`src/rtl/oclib_pkg.sv`:
```
// Shared CSR bus payload types and the CSR arbiter state encoding.
package oclib_pkg;

  localparam int unsigned CsrSpaceW = 4;
  localparam int unsigned CsrAddrW  = 32;
  localparam int unsigned CsrDataW  = 32;

  typedef struct packed {
    logic                 read;
    logic                 write;
    logic [CsrSpaceW-1:0] space;
    logic [CsrAddrW-1:0]  address;
    logic [CsrDataW-1:0]  wdata;
  } csr_32_s;

  typedef struct packed {
    logic                ready;
    logic                error;
    logic [CsrDataW-1:0] rdata;
  } csr_32_fb_s;

  typedef enum logic [1:0] {
    ARB_IDLE,
    ARB_BUSY,
    ARB_DONE
  } csr_arb_state_e;

endpackage

```
`src/rtl/oclib_rr_arbiter.sv`:
```
// Combinational round-robin pick: lowest requester above the last grant, else lowest overall.
module oclib_rr_arbiter #(
  parameter int unsigned Width = 2
) (
  input  logic [Width-1:0] i_req,
  input  logic [Width-1:0] i_last,
  output logic [Width-1:0] o_gnt_c
);

  logic [Width-1:0] w_mask;
  logic [Width-1:0] w_req_hi;

  // Mask keeps only positions strictly above the one-hot last grant
  always_comb begin
    w_mask   = ~((i_last << 1) - Width'(1));
    w_req_hi = i_req & w_mask;
    if (|w_req_hi) begin
      o_gnt_c = w_req_hi & (~w_req_hi + Width'(1));
    end else begin
      o_gnt_c = i_req & (~i_req + Width'(1));
    end
  end

endmodule

```
`src/rtl/oclib_csr_arbiter.sv`:
```
// Merges several CSR initiators onto one target, one transaction at a time,
// with round-robin fairness and an optional downstream timeout.
module oclib_csr_arbiter
  import oclib_pkg::*;
#(
  parameter type         CsrType       = oclib_pkg::csr_32_s,
  parameter type         CsrFbType     = oclib_pkg::csr_32_fb_s,
  parameter int unsigned Inputs        = 2,
  parameter int unsigned TimeoutCycles = 1024
) (
  input  logic              clock,
  input  logic              reset,
  input  CsrType            in    [0:Inputs-1],
  output CsrFbType          inFb  [0:Inputs-1],
  output CsrType            out,
  input  CsrFbType          outFb,
  output logic [Inputs-1:0] grant
);

  localparam int unsigned CntW = (TimeoutCycles > 0) ? $clog2(TimeoutCycles + 1) : 1;

  csr_arb_state_e    r_state;
  csr_arb_state_e    w_state_next;
  CsrType            r_out;
  CsrFbType          r_infb [0:Inputs-1];
  logic [Inputs-1:0] r_grant;
  logic [Inputs-1:0] r_last;
  logic [CntW-1:0]   r_cnt;
  logic              r_armed;

  logic [Inputs-1:0] w_req;
  logic [Inputs-1:0] w_pick;
  CsrType            w_sel_req;
  logic              w_take;
  logic              w_resp;
  logic              w_tmo;
  logic              w_tmo_hit;

  always_comb begin
    w_req = '0;
    for (int i = 0; i < Inputs; i++) begin
      w_req[i] = in[i].read | in[i].write;
    end
  end

  oclib_rr_arbiter #(
    .Width (Inputs)
  ) u_rr (
    .i_req   (w_req),
    .i_last  (r_last),
    .o_gnt_c (w_pick)
  );

  always_comb begin
    w_sel_req = '0;
    for (int i = 0; i < Inputs; i++) begin
      if (w_pick[i]) w_sel_req = in[i];
    end
  end

  assign w_tmo_hit = (TimeoutCycles != 0) && (r_cnt == CntW'(TimeoutCycles));

  always_ff @(posedge clock or posedge reset) begin
    if (reset) r_state <= ARB_IDLE;
    else       r_state <= w_state_next;
  end

  // A real response beats a timeout landing in the same cycle
  always_comb begin
    w_state_next = r_state;
    w_take       = 1'b0;
    w_resp       = 1'b0;
    w_tmo        = 1'b0;
    unique case (r_state)
      ARB_IDLE: begin
        if (r_armed && (|w_req)) begin
          w_take       = 1'b1;
          w_state_next = ARB_BUSY;
        end
      end
      ARB_BUSY: begin
        if (outFb.ready) begin
          w_resp       = 1'b1;
          w_state_next = ARB_DONE;
        end else if (w_tmo_hit) begin
          w_tmo        = 1'b1;
          w_state_next = ARB_DONE;
        end
      end
      ARB_DONE: w_state_next = ARB_IDLE;
      default:  w_state_next = ARB_IDLE;
    endcase
  end

  // r_armed blocks arbitration on the first edge after reset release
  always_ff @(posedge clock or posedge reset) begin
    if (reset) begin
      r_out   <= '0;
      r_grant <= '0;
      r_last  <= {1'b1, {(Inputs-1){1'b0}}};
      r_cnt   <= '0;
      r_armed <= 1'b0;
      for (int i = 0; i < Inputs; i++) r_infb[i] <= '0;
    end else begin
      r_armed <= 1'b1;
      if (w_take) begin
        r_out   <= w_sel_req;
        r_grant <= w_pick;
        r_cnt   <= '0;
      end
      if (r_state == ARB_BUSY) r_cnt <= r_cnt + CntW'(1);
      if (w_resp || w_tmo) begin
        r_out.read  <= 1'b0;
        r_out.write <= 1'b0;
      end
      for (int i = 0; i < Inputs; i++) begin
        if ((w_resp || w_tmo) && r_grant[i]) begin
          r_infb[i].ready <= 1'b1;
          r_infb[i].error <= w_resp ? outFb.error : 1'b1;
          r_infb[i].rdata <= w_resp ? outFb.rdata : '0;
        end else if (r_state == ARB_DONE) begin
          r_infb[i] <= '0;
        end
      end
      if (r_state == ARB_DONE) begin
        r_grant <= '0;
        r_last  <= r_grant;
      end
    end
  end

  assign out   = r_out;
  assign inFb  = r_infb;
  assign grant = r_grant;

endmodule
```
`config.mk`:
```
export PLATFORM = asap7
export DESIGN_NAME = oclib_csr_arbiter
export DESIGN_NICKNAME = d
export VERILOG_FILES = /design/src/rtl/oclib_pkg.sv /design/src/rtl/oclib_rr_arbiter.sv /design/src/rtl/oclib_csr_arbiter.sv
export SDC_FILE = /design/constraint.sdc
export NUM_CORES = 1
export LEC_CHECK = 0
export ABC_AREA = 0
export CAP_MARGIN = 30
export CORE_AREA = 1 1 12.6 15.6
export CORNER = TC
export CTS_BUF_LIST = BUFx8_ASAP7_75t_R
export CTS_CLUSTER_DIAMETER = 25
export DETAILED_ROUTE_END_ITERATION = 7
export DIE_AREA = 0 0 13.6 16.6
export DONT_BUFFER_PORTS = 1
export HOLD_SLACK_MARGIN = 8.0
export PLACE_DENSITY = 0.75
export SETUP_SLACK_MARGIN = 50.0
export SKIP_LAST_GASP = 1
export SLEW_MARGIN = 15
export SYNTH_ARGS = -nofsm -noshare
export SYNTH_HDL_FRONTEND = slang
export SYNTH_SLANG_ARGS = --single-unit
```
`constraint.sdc`:
```
# times in ps, capacitances in fF
create_clock -name clock -period 830 [get_ports clock]
set_input_delay 41.5 -clock clock [delete_from_list [all_inputs] [get_ports clock]]
set_output_delay 41.5 -clock clock [all_outputs]
set_load 5 [all_outputs]
```
Word level (Yosys, flattened, before mapping)
Cells that the tools add are included.

word-level totals
  memory bits (read-only) = 0
  latch bits = 0
  bits in registers = 155
  memory bits (writable) = 0
  memories = 0

cells by class
  shift-type cells = 0
  order comparisons = 0
  add/subtract/negate cells = 4
  reductions and logical operators = 13
  bitwise gates (word level) = 8
  muxes and demuxes = 25
  div/mod/pow operators = 0
  $mul = 0
  equality and inequality tests = 5

operator list
  kind                   number
  $mux 70                3
  $mux 34                3
  $mux 32                1
  $mux 11                2
  $mux 2                 7
  $add 11x1->11 const B  1
  $eq 11x11->1 const B   1
  $reduce_bool 2->1      5
  $mux 1                 8
  $and 2x2->2            3
  $not 2->2              3
  $add 2x1->2 const B    2
  $pmux 2 s2             1
  $reduce_or 2->1        2
  $logic_and 1x1->1      3
  $ne 3x3->1 const B     1
  $eq 2x1->1 const B     1
  $eq 2x2->1 const B     1
  $logic_not 2->1        1
  $ne 2x2->1 const B     1
  $or 1x1->1             2
  $reduce_and 2->1       1
  $sub 2x1->2 const B    1
  $logic_or 1x1->1       1

Logic depth before layout (Yosys ltp)
Gate-level depths: netlist (run 1).

  word-level depth = 11
  depth in mapped cells = 7

Cells and area by module
From an unflattened synthesis (run 1), not the netlist that was laid out.

unflattened totals
  cells, all modules = 668
  area total of the unflattened synthesis = 104.816 µm²

modules (own cells, without submodules)
  module             times used  area an instance (µm²)  cells each
  oclib_csr_arbiter  1           104.539                 665
  oclib_rr_arbiter   1           0.277                   3

Least setup slack after synthesis (run 1)
OpenSTA, ideal clock, no wires.

  path type = reg2reg
  start point = reg r_cnt[1]
  end point = reg r_cnt[7]
  required time = 821.3 ps
  buffers on the path = 1
  cell stages (with the launch flop) = 6
  library setup time = 8.7 ps
  slack = 557.3 ps
  clock period less this slack = 272.7 ps
  arrival = 264.0 ps
  path through = DFFASRHQNx1 > OR4x1 > OR5x1 > BUFx3 > OA211x2 > AO21x1

between the ends
  cells in the longest elaborated chain, start to end = 2

ends and longest elaborated chain
  what                    RTL line                  text
  start, declared         oclib_csr_arbiter.sv:28   logic [CntW-1:0] r_cnt;
  start signal, assigned  oclib_csr_arbiter.sv:111  if (r_state == ARB_BUSY) r_cnt <= r_cnt + CntW'(1);
  $add 11x1->11           oclib_csr_arbiter.sv:111
  $mux 11                 oclib_csr_arbiter.sv:111

Every way passes these cells.
A chain may end at the register's enable or synchronous reset.

Final worst setup path (run 1)
  start point = reg r_state[0]
  end point = reg r_infb, in the netlist inFb[50]

between the ends
  cells in the longest elaborated chain, start to end = 5

ends and longest elaborated chain
  what                                                 RTL line                  text
  start, declared                                      oclib_csr_arbiter.sv:22   csr_arb_state_e r_state;
  start signal, assigned                               oclib_csr_arbiter.sv:65   else r_state <= w_state_next;
  $eq 2x1->1                                           oclib_csr_arbiter.sv:74   unique case (r_state)
  $mux 1                                               oclib_csr_arbiter.sv:74
  $logic_or 1x1->1                                     oclib_csr_arbiter.sv:117  if ((w_resp || w_tmo) && r_grant[i]) begin
  $logic_and 1x1->1                                    oclib_csr_arbiter.sv:117
  $mux 34 / $reduce_bool 2->1 (equally long branches)  --
  end, declared                                        oclib_csr_arbiter.sv:25   CsrFbType r_infb [0:Inputs-1];

Parallel ways exist; a longest one is shown, timed or not.

==> results of run 1 <==
-- flip-flops by register name, indices dropped and copies added (netlist names) --
| name | cells |
|---|---|
| grant | 2 |
| inFb | 68 |
| out | 70 |
| r_armed | 1 |
| r_cnt | 11 |
| r_last | 1 |
| r_state | 2 |
-- critical path: cells and delay by family (launching register included) --
| family | cells | cell delay [ps] |
|---|---|---|
| and+or+nand+nor | 1 | 125 |
| AOI/OAI and AO/OA | 2 | 80 |
| buffers and inverters | 3 | 103 |
| DFF | 1 | 85 |
-- synth_stat cells --
library cell | number | area [sq um]
DFFASRHQNx1 | 155 | 58.76
INVx1 | 154 | 6.736
AO222x2 | 68 | 11.90
AO22x2 | 50 | 7.290
BUFx2 | 28 | 2.041
AO22x1 | 18 | 2.362
AO21x1 | 10 | 0.8748
AND3x1 | 9 | 0.7873
NAND2x1 | 7 | 0.6124
AND2x2 | 6 | 0.5249
OA211x2 | 6 | 0.6998
OR4x1 | 6 | 0.6124
AO32x1 | 5 | 0.5832
BUFx3 | 5 | 0.4374
NOR2x1 | 5 | 0.4374
AND4x1 | 4 | 0.4082
OAI21x1 | 4 | 0.4666
BUFx6f | 3 | 0.4374
OR3x1 | 3 | 0.2624
AOI211x1 | 2 | 0.3499
BUFx4f | 2 | 0.2333
OA21x2 | 2 | 0.2041
OR2x2 | 2 | 0.1750
AND5x2 | 1 | 0.2916
INVx2 | 1 | 0.05832
NAND3x1 | 1 | 0.1604
OA31x2 | 1 | 0.2187
OR5x1 | 1 | 0.1166
TIEHIx1 | 1 | 0.04374
-- logic make-up after synthesis --
group | share of synthesized area
compound gates | 0.2543
flops | 0.5991
simple gates | 0.04475
other cells | 0.0004460
buf+inv | 0.1014
-- area by class of cell --
cell class                 count  area (sq um)
fill                         617         33.46
tap                          106         3.091
multi-input combinational    211         29.34
sequential                   155         58.76
clock inverter                12        0.9185
inverter                     155         6.838
clock buffer                  19         3.324
timing repair buffer         312         22.82
tie                          156         6.823
-- how the worst max path moves through the flow --
| stage | startpoint | end | slack (ps) | cells after the start |
|---|---|---|---|---|
| 2_1_floorplan | reset | grant[0] | 368 | 1 |
| 3_3_place_gp | r_state[0] | inFb[66] | 451 | 5 |
| 3_5_place_dp | r_state[0] | inFb[49] | 445 | 5 |
| 4_1_cts | r_state[0] | inFb[49] | 423 | 6 |
| 5_1_grt | r_state[0] | inFb[50] | 404 | 6 |
| 6_report | r_state[0] | inFb[50] | 418 | 6 |
-- layer usage --
layer | GRT usage | part of all wire
M7 | 0 | 0
M6 | 0 | 0
M5 | 0.05333 | 0.060
M4 | 0.08903 | 0.21
M3 | 0.2490 | 0.49
M2 | 0.2521 | 0.24
-- through the flow --
stage,hold slack [ps],power (uW),util,std cells
after global placement,50.13,852.0,0.6367,788
after global routing,14.70,1157,0.7977,1126
final,0.7085,1129,0.7977,1126
after CTS,-14.11,1077,0.7355,985
after floorplan,49.77,820.5,-,715
after detailed placement,50.24,858.1,0.6367,788
-- power by group through the flow --
stage               Sequential (uW)  Combinational (uW)  Clock, uW
finish                          396                 569        165
global route                    400                 584        172
detailed placement              397                 461          0
floorplan                       392                 428          0
global placement                396                 456          0
CTS                             393                 520        165
==> impl_metrics.ini, run 1 <==
[cells_and_area]
mostFrequentLayoutCells = BUFx2 (307), TIEHIx1 (156), INVx1 (155), DFFASRHQNx1 (155), AO222x2 (68)
postLayoutCellArea_sq_um = 131.9
drive_gt1_frac = 0.4696
final_common_cell = BUFx2
nets = 1184
antenna_cells = 0
syn_to_final_growth_pct = 34.49

[logic_synthesis]
ys_seq_elements = 155
syn_inst = 560
synth_warnings = 1
yosysSeqAreaShare = 0.5991
synth_cell_type_count = 29
avgSynthCellArea_sq_um = 0.1751
netlist_area_sq_um = 98.08

[setup_path]
crit_chain = INVx2, AND4x1, AOI211x1, BUFx3, AO22x2, BUFx2
crit_fanout = 33
r2r_end = inFb[50]
crit_required_ps = 887
path_class = flip-flop to flip-flop
worstRegToRegCells = 6
slowest_stage = AND4x1
r2r-start = r_state[0]
critPathLaunchType = flip-flop
crit_arrival_ps = 468
cpPeakStageDelay_ps = 125
cp-end-kind = flip-flop
r2r_slack_ps = 418

[status]
status = complete, but fails checks
violations = max-slew violations

[timing]
maxSlewViolCount = 9
finClkSkew_ps = 5.606
finalSetupViolCount = 0
min_period_ps = 411.8
clock.fmax_ghz = 2.429
final_hold_viol_count = 0
finalCritPeriodShare = 0.4961
slew_headroom = -0.005916
final.setup.tns_ps = 0
tightest_slew_ps = 321.9
setup_slack_ps = 418.2
rsz0062_at_grt = no

[route]
remaining_drc_errors = 0
antenna_left = 0
m3_length_um = 1363
wl_per_cell_um = 2.466
wl_um = 2777
drtPass1Iterations = 4
drt_iter0_drc = 262
drt-m2-wl_um = 676
wl_m4_um = 570
dr_total_vias = 8287
viasPerCell = 7.360

[clocking]
postCtsSetupRepairBufs = 0
numCtsBuffers = 17
holdBufCountCts = 166
htreeDepth = 4
clkLatencyLatePin_ps = 64
cts_buffer_depth = 2
tritoncts = done
postCtsResizedCells = 0
root_buffer = BUFx8
clock-sinks = 155
clk_pin_slew_ps = 17

[floorplanning]
ios = 316
core-area_sq_um = 165.4
die_height_um = 16.60
dieArea_sq_um = 225.8
initial_core_util = 0.5931
rows = 53
die_w_um = 13.60

[place]
post-place-ws_ps = 445.4
routabilityCongestion = 0.5825
dpl_cell_area_sq_um = 105.3
dp_hpwl_um = 1645
io_buffers = 0

[power]
power_frac_comb = 0.504
p_sw_frac = 0.4295
p_leak_uw = 0.08257
power.net_switching_uw = 484.8
power_density_mw_per_mm2 = 8559
power.internal_uw = 644.0
peakVddDrop_mv = 2.232
p_seq_frac = 0.351
clkPwrFrac = 0.146

[grt]
grt_use_total = 0.1291
grt_max_degree = 100
gr-total-overflow = 0
grt_pass1_wl_um = 3669
grt_pass1_vias = 6959

[worst_hold_path]
hp-class = input port to async pin

[flow_run]
max_cap_violations = 0
(Power assumes the default switching activity.)
==> run 2, diff against run 1 <==
CORE_AREA = 1 1 12.7 15.8   (was 1 1 12.6 15.6)
DIE_AREA = 0 0 13.7 16.8   (was 0 0 13.6 16.6)
PLACE_DENSITY = 0.77   (was 0.75)
clock period = 340 ps   (was 830 ps; I/O delays follow)
==> impl_metrics.ini, run 2 (synthesis gave the netlist of run 1 again) <==
[floorplanning]
dieArea_sq_um = 230.2
die_height_um = 16.80
die_w_um = 13.70
rows = 54
core-area_sq_um = 170.1
ios = 316
initial_core_util = 0.5767

[setup_path]
path_depth = 4
path_buf_inv = 0
worstRegToRegCells = 4
critPathTopFamily = simple AND/OR/NAND/NOR gates
cp-end-kind = flip-flop
r2r_slack_ps = 57
crit_arrival_ps = 340
r2r_end = r_cnt[7]
critPathLaunchType = flip-flop
crit_required_ps = 397
path_class = flip-flop to flip-flop
crit_chain = OR4x1, OR5x1, OA211x2, AO21x1
crit_fanout = 8
r2r-start = r_cnt[2]
slowest_stage = OR5x1
cpPeakStageDelay_ps = 76

[timing]
finalHoldWorstSlack_ps = -19.80
setup_slack_ps = 56.73
finClkSkew_ps = 4.509
clock.fmax_ghz = 3.530
slew_headroom = 0.1387
maxSlewViolCount = 0
final_hold_viol_count = 55
final.setup.tns_ps = 0
min_period_ps = 283.3
tightest_slew_ps = 275.6
finalCritPeriodShare = 0.8331
rsz0062_at_grt = no
finalSetupViolCount = 0

[power]
p_leak_uw = 0.08901
power_frac_comb = 0.486
peakVddDrop_mv = 6.569
p_sw_frac = 0.4441
p_seq_frac = 0.360
power.internal_uw = 1484
power_density_mw_per_mm2 = 19270
power.net_switching_uw = 1186
clkPwrFrac = 0.154

[grt]
grt_pass1_vias = 6929
grt_max_degree = 71
grt_pass1_wl_um = 3815
grt_use_total = 0.1314
gr-total-overflow = 0

[cells_and_area]
antenna_cells = 0
instances_no_fill = 1209
largest_reg_flops = 70
postLayoutCellArea_sq_um = 138.6
drive_gt1_frac = 0.5095
final_common_cell = BUFx2
syn_to_final_growth_pct = 41.28
nets = 1264
mostFrequentLayoutCells = BUFx2 (370), TIEHIx1 (156), DFFASRHQNx1 (155), INVx1 (154), AO222x2 (68)

[worst_hold_path]
hp-class = input port to flip-flop
whs_path_depth = 2
worst_hold_path.endpoint = out[47]
hold_start = in[117]

[place]
dpl_cell_area_sq_um = 106.5
routabilityCongestion = 0.5947
io_buffers = 0
post-place-ws_ps = 52.77
dpl.cell_count = 801
dp_hpwl_um = 1718

[route]
wl_um = 3115
antenna_left = 0
wl_per_cell_um = 2.577
drtPass1Iterations = 4
viasPerCell = 7.399
remaining_drc_errors = 0
drt_iter0_drc = 346
dr_total_vias = 8945

[clocking]
clkLatencyLatePin_ps = 63
clk_pin_slew_ps = 19
numCtsBuffers = 17
tritoncts = done
cts_buffer_depth = 2
root_buffer = BUFx8
clock-sinks = 155
htreeDepth = 4

[status]
violations = negative hold slack
status = complete, but fails checks

[flow_run]
max_cap_violations = 0
## run 2: cell types whose count changed in the layout (fill, tap and decap cells not counted), moves of 2 or more
cell / change
BUFx2: +63
BUFx3: +13
BUFx4f: +2
INVx5: +3
INVx3: -2
## run 2: worst max-delay path by stage
stage | start | end | slack [ps]
floorplan | r_cnt[1] | r_cnt[7] | 67
global placement | r_cnt[6] | inFb[49] | 59
detailed placement | r_state[0] | out[28] | 53
CTS | r_cnt[4] | inFb[46] | 51
global route | r_cnt[2] | inFb[12] | 50
finish | r_cnt[2] | r_cnt[7] | 57
## run 2: power groups by stage
stage / sequential, uW / clock (uW) / combinational, uW
floorplan: 956 / 0 / 1050
global placement: 960 / 0 / 1130
detailed placement: 963 / 0 / 1140
CTS: 951 / 408 / 1200
global route: 971 / 426 / 1330
finish: 962 / 410 / 1300
## run 2: area by class of cell
type,count,area (sq um)
clock inverters,14,1.385
multi-input cells,211,29.34
clock buffers,18,3.149
inverters,155,6.838
fillers,567,31.49
flip-flops and latches,155,58.76
repair buffers,392,29.13
well taps,108,3.149
tie cells,156,6.823
## run 2: what timing repair did
item                                   CTS  global route
hold buffers                           168           202
setup buffers                            2             4
gates resized for setup                  0             4
endpoints found under the hold margin  195           105
setup endpoints to repair                9            77
## run 2: routing by layer
metal,routed length [um],GRT usage,up-vias,share of wire
M7,0,0,-,0
M6,0,0,0,0
M5,196,0.05323,0,0.063
M4,645,0.08818,221,0.21
M3,1498,0.2555,1317,0.48
M2,774,0.2569,4514,0.25
M1,-,-,2893,-
## run 2: stage by stage
stage / total power [uW] / util
after floorplan: 2001 / -
after global placement: 2087 / 0.6261
after detailed placement: 2103 / 0.6261
after CTS: 2561 / 0.7258
after global routing: 2727 / 0.8148
final: 2670 / 0.8148
